File: config.mk
export PLATFORM = ihp-sg13g2
export DESIGN_NAME = palindrome_builder
export DESIGN_NICKNAME = d
export VERILOG_FILES = /design/src/rtl/palindrome_builder.sv
export SDC_FILE = /design/constraint.sdc
export NUM_CORES = 1
export LEC_CHECK = 0
export ABC_AREA = 1
export BUFFER_PORTS_ARGS = -buffer_cell sg13g2_buf_2
export CAP_MARGIN = 20
export CORE_MARGIN = 25
export CORE_UTILIZATION = 25
export DETAILED_ROUTE_END_ITERATION = 16
export PLACE_DENSITY_LB_ADDON = 0.05
export SYNTH_ARGS = -nofsm -noshare
export SYNTH_HDL_FRONTEND = slang
export SYNTH_SLANG_ARGS = --single-unit
File: constraint.sdc
create_clock -name clk -period 1.84 [get_ports clk]
set_input_delay 0.368 -clock clk [delete_from_list [all_inputs] [get_ports clk]]
set_output_delay 0.368 -clock clk [all_outputs]
set_load 0.02 [all_outputs]
File: src/rtl/palindrome_builder.sv
// palindrome_builder: bit-serial mirror of a HALF-bit seed into a WIDTH-bit palindrome
// Ports: clk, reset (sync, active-high); in_valid/in_ready/seed_in seed handshake;
//   out_valid/out_ready/out_data result handshake; busy while building;
//   check_ok (only with PAL_SELFCHECK_EN) flags that out_data is a true palindrome.
module palindrome_builder #(
  parameter int WIDTH = 32,
  localparam int HALF = WIDTH / 2
) (
  input  logic             clk,
  input  logic             reset,
  input  logic             in_valid,
  output logic             in_ready,
  input  logic [HALF-1:0]  seed_in,
  output logic             out_valid,
  input  logic             out_ready,
  output logic [WIDTH-1:0] out_data,
  output logic             busy
`ifdef PAL_SELFCHECK_EN
  ,
  output logic             check_ok
`endif
);
  localparam int CW = $clog2(HALF);
  typedef enum logic [1:0] {IDLE, BUILD, DONE} state_t;
  state_t state, state_nxt;
  logic [CW-1:0] cnt;
  logic [HALF-1:0] shift;
  logic [WIDTH-1:0] work, work_nxt, lo, hi;
  logic last;
  assign in_ready = state == IDLE;
  assign busy = state == BUILD;
  assign out_valid = state == DONE;
  always_comb begin
    lo = WIDTH'(1) << cnt;
    hi = {1'b1, {(WIDTH-1){1'b0}}} >> cnt;
    work_nxt = shift[0] ? (work | lo | hi) : (work & ~(lo | hi));
    last = cnt == CW'(HALF - 1);
    state_nxt = state == IDLE  ? (in_valid ? BUILD : IDLE) :
                state == BUILD ? (last ? DONE : BUILD) :
                state == DONE  ? (out_ready ? IDLE : DONE) : IDLE;
  end
  always_ff @(posedge clk)
    if (reset) state <= IDLE;
    else state <= state_nxt;
`ifdef PAL_SELFCHECK_EN
  logic pal_ok;
  always_comb begin
    pal_ok = 1'b1;
    for (int i = 0; i < HALF; i++) pal_ok = pal_ok & (work_nxt[i] ~^ work_nxt[WIDTH-1-i]);
  end
  always_ff @(posedge clk)
    if (reset) check_ok <= 1'b0;
    else if (state == BUILD && last) check_ok <= pal_ok;
`endif
  always_ff @(posedge clk) begin
    if (reset) begin
      cnt <= '0;
      shift <= '0;
      work <= '0;
      out_data <= '0;
    end else if (state == IDLE && in_valid) begin
      shift <= seed_in;
      work <= '0;
      cnt <= '0;
    end else if (state == BUILD) begin
      shift <= shift >> 1;
      work <= work_nxt;
      cnt <= last ? '0 : cnt + CW'(1);
      if (last) out_data <= work_nxt;
    end
  end
endmodule

; After elaboration in Yosys (flattened, before gate mapping)
; Index checks and enable logic that the tools add are counted.
[word_totals]
reg_bits = 86
output_inout_bits = 35
word_cells = 32
[op_classes]
addsub = 1
n_eq_ne = 3
shift = 2
muxes = 10
bitwise_logic = 6
n_reduce_logical = 5
[op_table]
columns = cell, count
row1 = 32-bit OR, 3
row2 = 32-bit AND, 1
row3 = 16-bit 2-to-1 mux, 2
row4 = 32-bit 2-to-1 mux, 1
row5 = 32-bit inverter, 1
row6 = 1-bit by 4-bit left shift with 32-bit output (first input constant), 1
row7 = 32-bit by 4-bit >> shifter with 32-bit output (first input constant), 1
row8 = 2-bit 2-to-1 mux, 5
row9 = 4-bit by 1-bit adder with 4-bit output (second input constant), 1
row10 = 4-bit equality test (second input constant), 1
row11 = 4-bit 2-to-1 mux, 1
row12 = 3-bit AND reduction, 1
row13 = 2-bit by 1-bit equality test with 1-bit output (second input constant), 1
row14 = 2-bit equality test (second input constant), 1
row15 = 2-bit zero test, 1
row16 = 2-bit nonzero test, 1
row17 = 2-bit OR reduction, 1
row18 = 1-bit logical AND, 1
row19 = 1-bit 2-to-1 mux, 1
row20 = 1-bit inverter, 1

; Logic depth before layout (Yosys ltp)
; Gate-level depths: netlist of run 1.
[logic_depth]
depth_word = 5
mapped_depth = 10

; Worst setup path before layout of run 1
; OpenSTA, ideal clock, no wires.
[synth_timing]
path_kind = input port to flip-flop
start = input in_valid
end = register work[17]
arrival_time_ps = 955
required_ps = 1719
slack_ps = 764
path_stages = 9
cell_sequence = inv_1 > nor3_1 > buf_4 > nor2_1 > buf_4 > inv_4 > buf_8 > a21oi_1 > nor2b_1
[synth_between]
elab_chain_len = 2
[synth_rtl]
columns = element, line
row1 = from (decl), 11  ; input logic in_valid,
row2 = 1-bit logical AND, 61  ; end else if (state == IDLE && in_valid) begin
row3 = 2-bit OR reduction (no source line), --
row4 = to (signal assigned), 67  ; work <= work_nxt;
row5 = to (decl), 28  ; logic [WIDTH-1:0] work, work_nxt, lo, hi;
; No other way between the ends.
; A chain may end at the register's enable or synchronous reset.

; Worst setup path after layout of run 1
[layout_timing]
start = register state[0]
end = output busy
[layout_between]
elab_chain_len = 1
[layout_rtl]
columns = element, line
row1 = from (decl), 25  ; state_t state, state_nxt;
row2 = from (signal assigned), 44  ; else state <= state_nxt;
row3 = 2-bit by 1-bit equality test with 1-bit output, 31  ; assign busy = state == BUILD;
row4 = to (decl), 17  ; output logic busy
; No other way between the ends.

==> flow_metrics.env, run 1 <==
export IMPL_grt_remaining_overflow=0
export IMPL_grt_use_total_pct=4.257
export IMPL_power_total_w=0.004752
export IMPL_worst_endpoint_required_ns=1.47
export IMPL_grt_pass1_vias=3866
export IMPL_placed_area_um2=9233
export IMPL_worst_setup_path_start="state[0]"
export IMPL_setup_worst_path_class="flop to primary output"
export IMPL_fp_coreArea_um2=33090
export IMPL_tightestPinTransition_ns=0.2648
export IMPL_clock_power_share_pct=40.8
export IMPL_placed_cells=679
export IMPL_die_area_um2=54280
export IMPL_synth_ff_type="sg13g2_dfrbpq_1"
export IMPL_die_w_um=233.0
export IMPL_final_cell_count_no_fill=708
export IMPL_crit_path_max_fanout=8
export IMPL_synthToLayoutAreaGrowth_pct=20.05
export IMPL_power_share_sequential_pct=54.1
export IMPL_route_detailed_wl_per_inst_um=23.62
export IMPL_die_h_um=233.0
export IMPL_final_worst_path_period_need_ns=1.598
export IMPL_ctsLongestPathBuffers=2
export IMPL_num_rows=48
export IMPL_critical_path_startpoint_type="flop"
export IMPL_report_final_setup_viol=0
export IMPL_port_buffers=54
export IMPL_intPower_w=0.003952
export IMPL_tap_cells=0
export IMPL_metal3_usage_pct=6.907
export IMPL_status="complete, but fails checks"
export IMPL_grt_pass1_wl_mm=25.85
export IMPL_final_cell_mix="sg13g2_nand2_1, sg13g2_dfrbpq_1, sg13g2_tiehi, sg13g2_nor2_1, sg13g2_buf_2"
export IMPL_post_cts_setup_buffer_count=0
export IMPL_worstReg2RegStart="cnt[2]"
export IMPL_dr_pass1_iters=4
export IMPL_ctsHoldBuffers=0
export IMPL_logic_gate_share_of_total_power_pct=5.0
export IMPL_timing_max_slew_rel_slack_pct=89.44
export IMPL_commonest_non_fill_non_tap_cell_in_the_layout="sg13g2_nand2_1"
export IMPL_cts_sink_cnt=84
export IMPL_whs_endpoint="state[1]"
export IMPL_portion_of_the_post_synthesis_area_used_by_sequential_elements_pct=49.17
export IMPL_worstPathArrival_ns=1.23
export IMPL_drive_gt1_share_pct=23.59
export IMPL_viasPerCell=5.038
export IMPL_starting_density_of_the_core_pct=25.29
export IMPL_grt_start_max_net_pins=17
export IMPL_cts_resized=0
export IMPL_worst_skew_pair_late_latency_ns=0.30
export IMPL_totalNegativeSetupSlack_ns=0
export IMPL_grtUsagemetal4_pct=0
export IMPL_worst_r2r_endpoint="out_data[10]"
export IMPL_ys_seq_elements=84
export IMPL_share_of_the_clock_period_used_by_the_worst_path_after_layout_pct=86.86
export IMPL_clock_tree_root_cell="sg13g2_buf_8"
export IMPL_placer_s_final_routability_congestion_estimate=0.4874
export IMPL_finClkSkew_ns=0.003252
export IMPL_netlist_instances=528
export IMPL_fanout_violations=1
export IMPL_cap_violations=0
export IMPL_grt_antenna_before_repair=0
export IMPL_drc_errors=0
export IMPL_worstRegToRegCells=8
export IMPL_peakVddDrop_uv=6521
export IMPL_static_leakage_nw=1478
export IMPL_max_freq_mhz=625.7
export IMPL_netSwitchingPower_w=0.0007986
export IMPL_finalMaxSlewViolations=0
export IMPL_io_pin_count=55
export IMPL_dr_total_vias=3567
export IMPL_power_share_switching_pct=16.81
export IMPL_nNetsFinal=718
export IMPL_final_hold_viol_count=0
export IMPL_cts_clk_slew_worst_paths_ns=0.03
export IMPL_antenna_left=0
export IMPL_insertedDiodeCount=0
export IMPL_post_route_cell_area_um2=10050
export IMPL_violations="fanout limit"
export IMPL_yosys_warnings=1
export IMPL_whs_ns=0.2367
export IMPL_syn_area_per_cell_um2=15.85
export IMPL_syn_cell_area_um2=8370
export IMPL_gr_max_usage_layer="Metal2"
export IMPL_power_per_cell_area_nw_per_um2=472.9
export IMPL_hold_path_class="input pin to flop"
export IMPL_tritoncts="done"
export IMPL_route_final_wire_length_mm=16.72
export IMPL_tritoncts_num_buffers=17
export IMPL_endpoint_kind="primary output"
export IMPL_cts_htree_levels=4
export IMPL_startpoint_of_the_tightest_hold_check_path="reset"
export IMPL_dp_hpwl_mm=12.95
export IMPL_first_iter_violations=104
export IMPL_globalRoutemetal2Util_pct=10.49
export IMPL_min_path_cells=2
export IMPL_netlist_cell_type_count=26
export IMPL_fillers=2263
export IMPL_rsz0062_at_grt="no"
export IMPL_timing_reg2reg_setup_slack_ns=0.53
## stage by stage
step	util (%)	setup WS, ns
after CTS	30.36	0.1625
final	30.36	0.2418
after global placement	27.90	0.4802
after global routing	30.36	0.07396
after detailed placement	27.90	0.4808
after floorplan	-	0.7638
## synth_stat cells, types with 9 or more instances
master	n	area share, %
sg13g2_buf_2	9	0.98
sg13g2_nor2_2	30	3.9
sg13g2_a21oi_1	35	3.8
sg13g2_buf_8	12	3.4
sg13g2_o21ai_1	14	1.5
sg13g2_nor2_1	76	6.6
sg13g2_nand2b_2	24	4.2
sg13g2_a22oi_1	16	2.1
sg13g2_nor2b_1	29	3.1
sg13g2_nand2_1	88	7.6
sg13g2_dfrbpq_1	84	49
sg13g2_nand2_2	27	3.5
sg13g2_nand3_1	16	1.7
sg13g2_inv_1	21	1.4
sg13g2_nand4_1	12	1.6
## state kept, by name, indices dropped and copies added, names as in the netlist
name / cells
state: 2
shift: 16
cnt: 4
work: 30
out_data: 32
## worst max-delay path by stage
stage | end | slack [ns] | depth (start not counted)
after floorplan | work[17] | 0.76 | 9
after global placement | busy | 0.48 | 5
after detailed placement | out_data[12] | 0.48 | 7
after CTS | busy | 0.16 | 5
after global routing | busy | 0.07 | 5
final | busy | 0.24 | 5
## power by group through the flow
stage	sequential (W)	combinational, W	clock [W]
floorplan	0.00259	0.000183	0
global placement	0.00259	0.000241	0
detailed placement	0.00260	0.000242	0
CTS	0.00257	0.000243	0.00201
global route	0.00258	0.000277	0.00208
finish	0.00257	0.000239	0.00194
## cells by family (layout without fill, tap and decap cells)
group	count (synthesis)	after routing	synth area share, %
other	1	84	0.08672
buffers and inverters	61	158	9.300
AOI/OAI and AO/OA	65	65	7.385
and+or+nand+nor	316	316	33.88
xor gates and xnor gates	1	1	0.1734
DFF	84	84	49.17
## worst max-delay path: stages, from the launching register on
cell	delay (ns)
sg13g2_dfrbpq_1	0.21
sg13g2_nand2_2	0.19
sg13g2_inv_8	0.06
sg13g2_buf_1	0.19
sg13g2_buf_1	0.16
sg13g2_buf_2	0.12
## cell type report
cell class	instances	area (um^2)	area share [%]
sequential	84	4115	40.95
inverter	26	176.0	1.752
timing repair buffer	103	863.7	8.595
tie	84	609.6	6.067
clock buffer	17	749.3	7.458
multi-input combinational	382	3469	34.53
clock inverter	12	65.32	0.6501
## per-layer routing
metal | wire [um] | vias up | share of wire [%]
Metal4 | 97 | 0 | 0.58
Metal5 | 0 | - | 0
Metal3 | 7269 | 14 | 43
Metal2 | 9354 | 1535 | 56
Metal1 | - | 2018 | -
No activity file was read; power rests on OpenSTA's default activity.
==> inputs of run 2 (changes only) <==
--- a/config.mk
+++ b/config.mk
@@ -11,6 +11,8 @@
 export CORE_MARGIN = 25
 export CORE_UTILIZATION = 25
 export DETAILED_ROUTE_END_ITERATION = 16
+export GPL_ROUTABILITY_DRIVEN = 0
+export GPL_TIMING_DRIVEN = 0
 export PLACE_DENSITY_LB_ADDON = 0.05
 export SYNTH_ARGS = -nofsm -noshare
 export SYNTH_HDL_FRONTEND = slang
==> flow_metrics.env, run 2 (same netlist as run 1, synthesis figures left out) <==
export IMPL_dr_pass1_iters=4
export IMPL_peakVddDrop_uv=3626
export IMPL_first_iter_violations=88
export IMPL_report_final_setup_viol=0
export IMPL_starting_density_of_the_core_pct=25.29
export IMPL_worst_r2r_endpoint="work[21]"
export IMPL_cap_violations=0
export IMPL_share_of_the_clock_period_used_by_the_worst_path_after_layout_pct=88.41
export IMPL_clock_power_share_pct=40.7
export IMPL_cts_clk_slew_worst_paths_ns=0.03
export IMPL_grt_remaining_overflow=0
export IMPL_crit_path_max_fanout=8
export IMPL_nNetsFinal=734
export IMPL_cts_htree_levels=4
export IMPL_tritoncts_num_buffers=17
export IMPL_io_pin_count=55
export IMPL_critical_path_startpoint_type="flop"
export IMPL_fanout_violations=1
export IMPL_globalRoutemetal2Util_pct=12.22
export IMPL_die_h_um=233.0
export IMPL_commonest_non_fill_non_tap_cell_in_the_layout="sg13g2_nand2_1"
export IMPL_status="complete, but fails checks"
export IMPL_grt_use_total_pct=4.989
export IMPL_grtUsagemetal4_pct=0.008006
export IMPL_insertedDiodeCount=0
export IMPL_setup_worst_path_class="flop to flop"
export IMPL_viasPerCell=5.122
export IMPL_max_freq_mhz=614.7
export IMPL_metal3_usage_pct=8.144
export IMPL_startpoint_of_the_tightest_hold_check_path="out_ready"
export IMPL_max_flop_register="out_data"
export IMPL_post_cts_setup_buffer_count=0
export IMPL_synthToLayoutAreaGrowth_pct=25.43
export IMPL_die_area_um2=54280
export IMPL_drive_gt1_share_pct=26.10
export IMPL_min_path_cells=3
export IMPL_fp_coreArea_um2=33090
export IMPL_ctsHoldBuffers=0
export IMPL_grt_start_max_net_pins=17
export IMPL_drc_errors=0
export IMPL_tightestPinTransition_ns=0.3150
export IMPL_violations="fanout limit"
export IMPL_final_worst_path_period_need_ns=1.627
export IMPL_worstReg2RegStart="state[0]"
export IMPL_flip_flop_count_of_the_largest_register_all_copies_and_words_added=32
export IMPL_whs_endpoint="state[1]"
export IMPL_rsz0062_at_grt="no"
export IMPL_timing_reg2reg_setup_slack_ns=0.21
export IMPL_final_core_util_pct=31.72
export IMPL_intPower_w=0.003971
export IMPL_finClkSkew_ns=0.001822
export IMPL_dr_total_vias=3708
export IMPL_route_final_wire_length_mm=19.52
export IMPL_netSwitchingPower_w=0.0008345
export IMPL_endpoint_kind="flop"
export IMPL_grt_antenna_before_repair=0
export IMPL_worstRegToRegCells=11
export IMPL_worst_skew_pair_late_latency_ns=0.30
export IMPL_tap_cells=0
export IMPL_static_leakage_nw=1461
export IMPL_ctsLongestPathBuffers=2
export IMPL_power_per_cell_area_nw_per_um2=457.9
export IMPL_worst_endpoint_required_ns=2.03
export IMPL_clock_tree_root_cell="sg13g2_buf_8"
export IMPL_final_hold_viol_count=0
export IMPL_timing_max_slew_rel_slack_pct=87.44
export IMPL_largestRegisters="out_data (32), work (30), shift (16)"
export IMPL_placed_area_um2=9680
export IMPL_die_w_um=233.0
export IMPL_antenna_left=0
export IMPL_final_cell_mix="sg13g2_nand2_1, sg13g2_dfrbpq_1, sg13g2_tiehi, sg13g2_nor2_1, sg13g2_buf_2"
export IMPL_dp_hpwl_mm=15.32
export IMPL_port_buffers=54
export IMPL_tritoncts="done"
export IMPL_gr_max_usage_layer="Metal2"
export IMPL_hold_path_class="input pin to flop"
export IMPL_logic_gate_share_of_total_power_pct=5.8
export IMPL_power_share_switching_pct=17.36
export IMPL_grt_pass1_vias=4041
export IMPL_worstPathArrival_ns=1.81
export IMPL_route_detailed_wl_per_inst_um=26.96
export IMPL_post_route_cell_area_um2=10500
export IMPL_num_rows=48
export IMPL_grt_pass1_wl_mm=29.64
export IMPL_cts_sink_cnt=84
export IMPL_power_share_sequential_pct=53.5
export IMPL_finalMaxSlewViolations=0
run 2: cell types whose count changed in the layout (fill, tap and decap cells not counted):
cell,change
sg13g2_buf_1,-6
sg13g2_buf_16,+3
sg13g2_buf_2,+5
sg13g2_buf_4,+2
sg13g2_buf_8,+12
run 2: metal layers:
layer   vias to the layer above  wire length, um
Metal1                     2047                -
Metal2                     1641            10660
Metal3                       20             8752
Metal4                        0              108
Metal5                        -                0
run 2: through the flow:
step	TNS [ns]	std cells	power, W	worst slack (ns)	hold slack, ns
CTS	0	724	0.004864	0.03615	0.2441
floorplan	0	611	0.002772	0.7638	0.2845
global route	0	724	0.004977	0.04909	0.2430
global placement	0	665	0.002852	0.5416	0.2944
finish	0	724	0.004807	0.2132	0.2687
detailed placement	-0.2422	695	0.002876	-0.04732	0.2987
run 2: cell type report:
cell class	instances	area, um^2
fill	2236	22600
multi-input combinational	382	3469
sequential	84	4115
clock inverter	12	65.32
timing repair buffer	84	711.2
inverter	26	176.0
buffer	35	602.4
clock buffer	17	749.3
tie	84	609.6
run 2: critical path: stages, from the launching register on:
cell and delay [ns]:
sg13g2_dfrbpq_1 0.20, sg13g2_nor3_1 0.12, sg13g2_buf_4 0.13, sg13g2_buf_1 0.17, sg13g2_nor2_1 0.07, sg13g2_buf_4 0.11
sg13g2_inv_4 0.03, sg13g2_buf_1 0.20, sg13g2_buf_8 0.14, sg13g2_buf_1 0.19, sg13g2_a21oi_1 0.07, sg13g2_nor2b_1 0.08
run 2: what timing repair did:
item | 4_1_cts | 5_1_grt
endpoints found under the hold margin | 0 | 0
resized for setup | 0 | 2
setup endpoints to repair | 0 | 11
run 2: power groups by stage:
stage | Clock, W | Combinational (W) | Sequential, W
floorplan | 0 | 0.000183 | 0.00259
global placement | 0 | 0.000259 | 0.00259
detailed placement | 0 | 0.000281 | 0.00259
CTS | 0.00201 | 0.000281 | 0.00257
global route | 0.00209 | 0.000315 | 0.00258
finish | 0.00196 | 0.000277 | 0.00257
run 2: how the worst max path moves through the flow:
| stage | from | end | slack [ns] |
|---|---|---|---|
| after floorplan | in_valid | work[17] | 0.76 |
| after global placement | in_valid | work[22] | 0.54 |
| after detailed placement | in_valid | work[30] | -0.05 |
| after CTS | cnt[0] | out_data[11] | 0.04 |
| after global routing | state[0] | work[25] | 0.05 |
| final | state[0] | work[21] | 0.21 |
==> inputs of run 3 (changes only) <==
--- a/config.mk
+++ b/config.mk
@@ -14,6 +14,7 @@
 export GPL_ROUTABILITY_DRIVEN = 0
 export GPL_TIMING_DRIVEN = 0
 export PLACE_DENSITY_LB_ADDON = 0.05
+export REMOVE_ABC_BUFFERS = 1
 export SYNTH_ARGS = -nofsm -noshare
 export SYNTH_HDL_FRONTEND = slang
 export SYNTH_SLANG_ARGS = --single-unit
==> flow_metrics.env, run 3 (same netlist as run 1, synthesis figures left out) <==
export IMPL_final_hold_viol_count=0
export IMPL_status="complete, but fails checks"
export IMPL_dr_total_vias=3626
export IMPL_port_buffers=54
export IMPL_final_worst_path_period_need_ns=1.621
export IMPL_drc_errors=0
export IMPL_final_cell_mix="sg13g2_nand2_1, sg13g2_dfrbpq_1, sg13g2_tiehi, sg13g2_nor2_1, sg13g2_buf_2"
export IMPL_static_leakage_nw=1473
export IMPL_grt_antenna_before_repair=0
export IMPL_cts_sink_cnt=84
export IMPL_largestRegisters="out_data (32), work (30), shift (16)"
export IMPL_die_h_um=233.0
export IMPL_io_pin_count=55
export IMPL_grt_pass1_wl_mm=27.24
export IMPL_flip_flop_count_of_the_largest_register_all_copies_and_words_added=32
export IMPL_clock_power_share_pct=41.1
export IMPL_route_final_wire_length_mm=17.68
export IMPL_num_rows=48
export IMPL_viasPerCell=5.100
export IMPL_tritoncts="done"
export IMPL_crit_path_max_fanout=8
export IMPL_tritoncts_num_buffers=17
export IMPL_finClkSkew_ns=0.003382
export IMPL_route_detailed_wl_per_inst_um=24.87
export IMPL_ctsLongestPathBuffers=2
export IMPL_cts_clk_slew_worst_paths_ns=0.03
export IMPL_worst_skew_pair_late_latency_ns=0.30
export IMPL_fp_coreArea_um2=33090
export IMPL_dr_pass1_iters=4
export IMPL_worstPathArrival_ns=1.79
export IMPL_worstReg2RegStart="cnt[2]"
export IMPL_power_share_sequential_pct=53.8
export IMPL_die_w_um=233.0
export IMPL_report_final_setup_viol=0
export IMPL_tap_cells=0
export IMPL_commonest_non_fill_non_tap_cell_in_the_layout="sg13g2_nand2_1"
export IMPL_drive_gt1_share_pct=23.63
export IMPL_startpoint_of_the_tightest_hold_check_path="seed_in[15]"
export IMPL_rsz0062_at_grt="no"
export IMPL_clock_tree_root_cell="sg13g2_buf_8"
export IMPL_nNetsFinal=721
export IMPL_first_iter_violations=122
export IMPL_grt_remaining_overflow=0
export IMPL_intPower_w=0.003953
export IMPL_share_of_the_clock_period_used_by_the_worst_path_after_layout_pct=88.10
export IMPL_violations="fanout limit"
export IMPL_cts_htree_levels=4
export IMPL_worst_setup_path_start="reset"
export IMPL_fanout_violations=1
export IMPL_max_freq_mhz=616.9
export IMPL_finalMaxSlewViolations=0
export IMPL_final_core_util_pct=30.43
export IMPL_endpoint_kind="flop"
export IMPL_hold_path_class="input pin to flop"
export IMPL_logic_gate_share_of_total_power_pct=5.1
export IMPL_starting_density_of_the_core_pct=25.29
export IMPL_grt_start_max_net_pins=17
export IMPL_cap_violations=0
export IMPL_tightestPinTransition_ns=0.2834
export IMPL_synthToLayoutAreaGrowth_pct=20.33
export IMPL_worst_endpoint_required_ns=2.01
export IMPL_netSwitchingPower_w=0.0008277
export IMPL_max_flop_register="out_data"
export IMPL_post_route_cell_area_um2=10070
export IMPL_critical_path_startpoint_type="input pin"
export IMPL_dp_hpwl_mm=13.47
export IMPL_antenna_left=0
export IMPL_placed_area_um2=9244
export IMPL_timing_max_slew_rel_slack_pct=88.70
export IMPL_grt_pass1_vias=3904
export IMPL_peakVddDrop_uv=5450
export IMPL_die_area_um2=54280
export IMPL_power_share_switching_pct=17.31
export IMPL_setup_worst_path_class="input pin to flop"
export IMPL_grt_use_total_pct=4.519
export IMPL_insertedDiodeCount=0
export IMPL_power_total_w=0.004782
export IMPL_whs_ns=0.2677
export IMPL_power_per_cell_area_nw_per_um2=474.8
run 3: worst paths after layout:
check,slack (ns),cells after the start,to
setup / recovery,0.22,10,work[13]
hold / removal,0.27,3,shift[15]
setup reg to reg,0.26,10,out_data[0]
hold reg to reg,0.30,2,shift[3]
run 3: metal layers:
metal,part of all wire (%),wire [um],GRT usage (%),vias up
Metal1,-,-,-,2018
Metal2,53,9400,10.90,1591
Metal3,47,8239,7.516,17
Metal4,0.23,40,0,0
Metal5,0,0,0,-
run 3: area by class of cell:
type	instances	area, um^2
fillers	2285	23020
flip-flops and latches	84	4115
multi-input cells	382	3469
repair buffers	106	887.2
clock buffers	17	749.3
tie cells	84	609.6
inverters	26	176.0
clock inverters	12	65.32
run 3: metrics by stage:
stage	TNS [ns]	worst slack, ns	cells
floorplan	-21.39	-0.7116	576
global placement	-101.26	-2.177	630
detailed placement	-7.759	-0.5335	683
CTS	0	0.02459	711
global route	0	0.04966	711
finish	0	0.2190	711
run 3: what timing repair did:
item,4_1_cts,5_1_grt
setup buffers,1,1
resized for setup,7,2
pin swaps,0,1
endpoints found under the setup margin,38,17
hold buffers,0,0
run 3: critical path, cell delays in order:
cell            delay, ns
sg13g2_buf_2         0.06
sg13g2_buf_1         0.13
sg13g2_buf_1         0.19
sg13g2_nor2_1        0.21
sg13g2_buf_1         0.26
sg13g2_inv_4         0.05
sg13g2_buf_1         0.12
sg13g2_buf_1         0.19
sg13g2_a21oi_1       0.10
sg13g2_nor2b_1       0.12
run 3: power by group through the flow:
stage | Clock [W] | Sequential (W) | Combinational [W]
3_5_place_dp | 0 | 0.00260 | 0.000247
2_1_floorplan | 0 | 0.00259 | 0.000151
5_1_grt | 0.00209 | 0.00258 | 0.000283
3_3_place_gp | 0 | 0.00260 | 0.000218
4_1_cts | 0.00202 | 0.00257 | 0.000248
6_report | 0.00196 | 0.00257 | 0.000246
